<file path="src/rtl/id_ex_stage.sv">
// ============================================================================
// Module   : id_ex_stage
// Purpose  : ID/EX pipeline register with load-use bubble insertion,
//            external hold and wrong-path flush.
// Config   : define ID_EX_HAZARD_DETECT_EN to enable load-use detection.
// Revision : 1.0  initial release
// ============================================================================
`default_nettype none

module id_ex_stage #(
  parameter int DATA_W = 32,
  parameter int REG_W  = 5
) (
  input  logic              clk,
  input  logic              rst_n,
  input  logic              reg_dst,
  input  logic              jump,
  input  logic              branch,
  input  logic              mem_read,
  input  logic              mem_to_reg,
  input  logic              mem_write,
  input  logic              alu_src,
  input  logic              reg_write,
  input  logic [1:0]        alu_op,
  input  logic              id_valid,
  input  logic [DATA_W-1:0] id_pc_plus4,
  input  logic [DATA_W-1:0] id_rd1,
  input  logic [DATA_W-1:0] id_rd2,
  input  logic [DATA_W-1:0] id_imm,
  input  logic [REG_W-1:0]  id_rs,
  input  logic [REG_W-1:0]  id_rt,
  input  logic [REG_W-1:0]  id_rd,
  input  logic              flush,
  input  logic              hold,
  output logic              stall,
  output logic              ex_reg_dst,
  output logic              ex_jump,
  output logic              ex_branch,
  output logic              ex_mem_read,
  output logic              ex_mem_to_reg,
  output logic              ex_mem_write,
  output logic              ex_alu_src,
  output logic              ex_reg_write,
  output logic [1:0]        ex_alu_op,
  output logic              ex_valid,
  output logic [DATA_W-1:0] ex_pc_plus4,
  output logic [DATA_W-1:0] ex_rd1,
  output logic [DATA_W-1:0] ex_rd2,
  output logic [DATA_W-1:0] ex_imm,
  output logic [REG_W-1:0]  ex_rs,
  output logic [REG_W-1:0]  ex_rt,
  output logic [REG_W-1:0]  ex_rd
);

  localparam int CTRL_W = 11;

  logic [CTRL_W-1:0] ctrl_in;
  logic [CTRL_W-1:0] ctrl_d,     ctrl_q;
  logic [DATA_W-1:0] pc_plus4_d, pc_plus4_q;
  logic [DATA_W-1:0] rd1_d,      rd1_q;
  logic [DATA_W-1:0] rd2_d,      rd2_q;
  logic [DATA_W-1:0] imm_d,      imm_q;
  logic [REG_W-1:0]  rs_d,       rs_q;
  logic [REG_W-1:0]  rt_d,       rt_q;
  logic [REG_W-1:0]  rd_d,       rd_q;
  logic              haz;
  logic              load_data;

  // Control group packed with ex_valid in the MSB so a bubble is a single clear.
  assign ctrl_in = {id_valid, alu_op, reg_dst, jump, branch, mem_read,
                    mem_to_reg, mem_write, alu_src, reg_write};

  assign {ex_valid, ex_alu_op, ex_reg_dst, ex_jump, ex_branch, ex_mem_read,
          ex_mem_to_reg, ex_mem_write, ex_alu_src, ex_reg_write} = ctrl_q;

  assign ex_pc_plus4 = pc_plus4_q;
  assign ex_rd1      = rd1_q;
  assign ex_rd2      = rd2_q;
  assign ex_imm      = imm_q;
  assign ex_rs       = rs_q;
  assign ex_rt       = rt_q;
  assign ex_rd       = rd_q;

`ifdef ID_EX_HAZARD_DETECT_EN
  logic rs_hit;
  logic rt_hit;

  // A jump has no rs source; rt is only a source for R-type, stores and branches.
  always_comb begin
    rs_hit = ~jump & (id_rs == rt_q);
    rt_hit = (reg_dst | mem_write | branch) & (id_rt == rt_q);
    haz    = ex_valid & ex_mem_read & (rt_q != '0) & id_valid & (rs_hit | rt_hit);
  end
`else
  assign haz = 1'b0;
`endif

  // Not gated by hold: upstream is already frozen whenever hold is high.
  assign stall = haz & ~flush;

  always_comb begin
    ctrl_d    = ctrl_q;
    load_data = 1'b0;
    if (flush) begin
      ctrl_d    = '0;
      load_data = 1'b1;
    end else if (hold) begin
      ctrl_d    = ctrl_q;
    end else if (haz) begin
      ctrl_d    = '0;
      load_data = 1'b1;
    end else begin
      ctrl_d    = id_valid ? ctrl_in : '0;
      load_data = 1'b1;
    end
  end

  always_comb begin
    pc_plus4_d = pc_plus4_q;
    rd1_d      = rd1_q;
    rd2_d      = rd2_q;
    imm_d      = imm_q;
    rs_d       = rs_q;
    rt_d       = rt_q;
    rd_d       = rd_q;
    if (load_data) begin
      pc_plus4_d = id_pc_plus4;
      rd1_d      = id_rd1;
      rd2_d      = id_rd2;
      imm_d      = id_imm;
      rs_d       = id_rs;
      rt_d       = id_rt;
      rd_d       = id_rd;
    end
  end

  always_ff @(posedge clk) begin
    if (!rst_n) begin
      ctrl_q     <= '0;
      pc_plus4_q <= '0;
      rd1_q      <= '0;
      rd2_q      <= '0;
      imm_q      <= '0;
      rs_q       <= '0;
      rt_q       <= '0;
      rd_q       <= '0;
    end else begin
      ctrl_q     <= ctrl_d;
      pc_plus4_q <= pc_plus4_d;
      rd1_q      <= rd1_d;
      rd2_q      <= rd2_d;
      imm_q      <= imm_d;
      rs_q       <= rs_d;
      rt_q       <= rt_d;
      rd_q       <= rd_d;
    end
  end

endmodule

`default_nettype wire

</file>
<file path="config.mk">
export PLATFORM = ihp-sg13g2
export DESIGN_NAME = id_ex_stage
export DESIGN_NICKNAME = d
export VERILOG_FILES = /design/src/rtl/id_ex_stage.sv
export SDC_FILE = /design/constraint.sdc
export NUM_CORES = 1
export LEC_CHECK = 0
export BUFFER_PORTS_ARGS = -buffer_cell sg13g2_buf_2
export CAP_MARGIN = 10
export CORE_MARGIN = 20
export CORE_UTILIZATION = 53
export DETAILED_ROUTE_END_ITERATION = 10
export GPL_TIMING_DRIVEN = 0
export HOLD_SLACK_MARGIN = 0.12
export PLACE_DENSITY = 0.95
export SETUP_SLACK_MARGIN = 0.15
export SLEW_MARGIN = 20
export SYNTH_ARGS = -nofsm -noshare
export SYNTH_HDL_FRONTEND = slang
export SYNTH_SLANG_ARGS = --single-unit
</file>
<file path="constraint.sdc">
create_clock -name clk -period 2.4 [get_ports clk]
set_input_delay 0.24 -clock clk [delete_from_list [all_inputs] [get_ports clk]]
set_output_delay 0.24 -clock clk [all_outputs]
set_load 0.005 [all_outputs]
</file>
After elaboration in Yosys (flattened, before gate mapping). Index checks and enable logic that the tools add are counted.

Add/sub/neg operators: 0. Multiply operators: 0. Divide/modulo/power cells: 0. Order comparisons: 0. Equality and inequality tests: 0. Shift operators: 0. Multiplexer cells: 3. Bitwise logic cells: 1. Reduce and logical (&&, ||, !) cells: 1.

Operator list (count): 11-bit two-way mux (1); 1-bit two-way mux (2); 2-bit OR reduction (1); 1-bit inverter (1).

Register bits after elaboration: 154. Bits in latches: 0. Memory bits (writable): 0. Memory bits (read-only): 0. Input bits: 158. Output and inout port bits: 155. Word-level logic and storage cells: 13. Memories kept: 0.

Longest topological paths before layout.
Word-level depth: 2. Gate-level depth with buffers: 6. Mapped depth without buffers: 3.

Least setup slack after synthesis. No wires, ideal clock.

Path kind: in2reg. From: input port flush. To: register pc_plus4_q[0], in the netlist ex_pc_plus4[0]. Setup time: 117 ps. Arrival time: 801 ps. Data required time: 2283 ps. Slack: 1483 ps. Stages: 6. Path buffers: 3. Cell sequence: nand2b_1 buf_8 buf_16 buf_16 mux2_1 and2_1.

Word-level cells in the longest chain between the ends: 1.

Ends and longest elaborated chain: from (decl) (RTL line 33) `input logic flush,`; 1-bit two-way mux (RTL line 104) `if (flush) begin`; to (signal assigned) (RTL line 149) `pc_plus4_q <= pc_plus4_d;`; to (decl) (RTL line 59) `logic [DATA_W-1:0] pc_plus4_d, pc_plus4_q;`.

Every way passes these cells. A chain may end at the register's enable or synchronous reset.

Worst setup path after layout.
From: input port hold. To: register rd1_q[21], in the netlist ex_rd1[21].

Word-level cells in the longest chain between the ends: 2.

Ends and longest elaborated chain: from (decl) (RTL line 34) `input logic hold,`; 1-bit two-way mux (RTL line 107) `end else if (hold) begin`; 1-bit two-way mux (RTL line 104); to (signal assigned) (RTL line 150) `rd1_q <= rd1_d;`; to (decl) (RTL line 60) `logic [DATA_W-1:0] rd1_d, rd1_q;`.

Every way passes these cells.

==> impl_metrics.ini <==
[timing]
clock_skew_after_layout_ps = 0
post-route-period-util = 0.618
unrepaired_setup_endpoints_after_global_routing = false
totalNegativeSetupSlack_ps = 0
final_hold_viol_count = 0
setup-violations-final = 0
transition_time_at_the_pin_with_the_least_slew_margin_ps = 528
fanout_violations = 1
fmax_mhz = 674
timing.hold.ws_ps = 142
finalWorstPathRequiredPeriod_ps = 1480
relSlewSlack = 0.789
final-max-slew-violation-count = 0

[routing]
finalWirelength_um = 33700
drc = 0
route.detailed.vias_per_inst = 5.13
detail_route.wl_per_cell_um = 31.6
routed-via-count = 5474
antenna_violating_nets_post_route = 0
dr.pass1.iters = 4
drtIter0Drc = 354

[pwr]
sw_frac = 0.167
power.share.sequential = 0.514
p_leak_nw = 446
combinationalPowerShare = 0.084
cellInternalPower_mw = 5.98
report.power.total_mw = 7.18
vdd_ir_drop_max_mv = 3.77
clkPwrFrac = 0.401
power-per-cell-area_mw_per_mm2 = 394
power.switching_mw = 1.20

[yosys]
post_synthesis_xor_xnor_area_fraction = 0
postSynthRegisterBits = 154
synth_comb_area_leader = multiplexers
synthDominantAreaCellType = dfrbpq_1
syn-mean-instance-area_um2 = 24.5
yosys-mux-area-fraction = 0.211
synthDominantCellAreaShare = 0.612
synthSimpleGateAreaFrac = 0.114
yosys-top-cells-count = dfrbpq_1, and2_1, mux2_1
synthesis.area_mm2 = 0.0123
synth_compound_gate_area_share = 0.00954
netlist-cell-type-count = 15
synthTopCellsByArea = dfrbpq_1, mux2_1, and2_1
syn_inst = 503
synthMostInstantiatedCell = dfrbpq_1
yosys_warnings = 1
postSynth.topFlopCell = dfrbpq_1
synth-seq-area-share = 0.612

[global_routing]
grt_pass1_vias = 5754
global_route_wire_length_before_repair_um = 47500
grt_max_degree = 17
initial_antenna_violation_count = 0
grt.total_usage = 0.119
gr-total-overflow = 0

[hold_path]
worstHoldPathType = in -> reg

[worst_setup_path]
worstSetupStartpointType = input pin
worst-endpoint-required_ps = 2640
crit_path_max_fanout = 8
type_of_destination_of_the_critical_path = flip-flop
critical_path_arrival_ps = 1720
critPathKind = in -> reg

[placement]
port_buffers = 310
gp_congestion = 0.612
placed_instance_area_mm2 = 0.0165
dp_hpwl_um = 24500

[outcome]
violations = max-fanout violations
outcome = finished with violations

[floorplan]
die-width_um = 192
initial_core_util = 0.549
core_area_mm2 = 0.0224
floorplan.tapcells = 0
std_cell_rows = 39
floorplan.die.height_um = 192
i_o_pins = 313
fp.dieArea_mm2 = 0.0370

[clock_tree]
postCtsResizedCells = 0
cts_hold_buffers_added = 12
clkSlewWorstSetupHoldPaths_ps = 30
cts.sink_count = 154
clk-insertion-delay-late_ps = 360
tritoncts.num_buffers = 49
post-cts-setup-buffer-count = 0
htree_levels = 5
cts.root.buffer_cell = buf_8
cts_max_path_buffers = 3
cts_tree = done

[job]
max-cap-violations = 0

[final_layout]
drive_above_1_share = 0.353
final_stage_net_count = 1221
layout.cell_area.non_filler_mm2 = 0.0182
diodes = 0
final.fill_count = 768
flow.area_growth_from_synthesis_pct = 47.9
power by group through the flow:
stage               Sequential (mW)  Combinational [mW]  Clock (mW)
floorplan                      3.71               0.296           0
CTS                            3.69               0.593        2.89
global route                   3.70               0.648        3.02
finish                         3.69               0.605        2.88
detailed placement             3.72               0.565           0
global placement               3.71               0.539           0
metrics by stage:
step / cells / utilization / setup slack, ps
after global placement: 966 / 0.724 / 1330
after detailed placement: 1000 / 0.735 / 557
after floorplan: 656 / - / 1480
final: 1067 / 0.812 / 917
after CTS: 1067 / 0.812 / 926
after global routing: 1067 / 0.812 / 865
worst paths after layout:
check / slack [ps] / end / startpoint / cells after the start
min reg2reg: 330 / ctrl_q[10]$_SDFFE_PP0N_ / ctrl_q[10]$_SDFFE_PP0N_ / 2
min: 140 / ex_rd1[13]$_SDFFE_PN0P_ / id_rd1[13] / 3
max reg2reg: 1110 / ctrl_q[5]$_SDFFE_PP0N_ / ctrl_q[5]$_SDFFE_PP0N_ / 4
max: 920 / ex_rd1[21]$_SDFFE_PN0P_ / hold / 9
critical path, cell delays in order:
cell	delay [ps]
buf_2	80
nand2b_1	60
buf_8	110
buf_16	80
buf_1	410
buf_16	190
buf_1	220
mux2_1	220
and2_1	90
area by class of cell:
class / instances / area (um2) / share of cell area
tie cells: 155 / 1120 / 0.0617
clock inverters: 6 / 32.7 / 0.00179
repair buffers: 356 / 3260 / 0.179
plain buffers: 36 / 642 / 0.0353
flip-flops and latches: 154 / 7540 / 0.414
multi-input cells: 311 / 4120 / 0.226
clock buffers: 49 / 1500 / 0.0826
placed cells by master, fill, tap and decap left out:
cell,count
a21oi_1,1
a22oi_1,10
and2_1,143
buf_1,52
buf_16,24
buf_2,311
buf_4,8
buf_8,34
dfrbpq_1,154
dlygate4sd3_1,12
inv_1,6
mux2_1,143
nand2b_1,2
nor2_1,11
nor2b_1,1
tiehi,154
tielo,1
cells by family (layout without fill, tap and decap cells):
logic type             after synthesis  after routing
other                                2            155
AOI/OAI and AO/OA                   11             11
DFF                                154            154
muxes                              143            143
and+or+nand+nor                    157            157
buffers and inverters               36            447
routing by layer:
layer   routed length [um]  global-route usage  vias up
Metal1                   -                   -     2788
Metal2               17300               0.295     2520
Metal3               15000               0.183      166
Metal4                1320              0.0106        0
Metal5                   0                   0        -
sequential cells by signal, indices dropped and copies added, names as in the netlist:
| signal | flops |
|---|---|
| ex_imm | 32 |
| ex_pc_plus4 | 32 |
| ex_rd1 | 32 |
| ex_rd2 | 32 |
| ctrl_q | 11 |
| ex_rd | 5 |
| ex_rs | 5 |
| ex_rt | 5 |
Power figures use the tool's default switching activity.
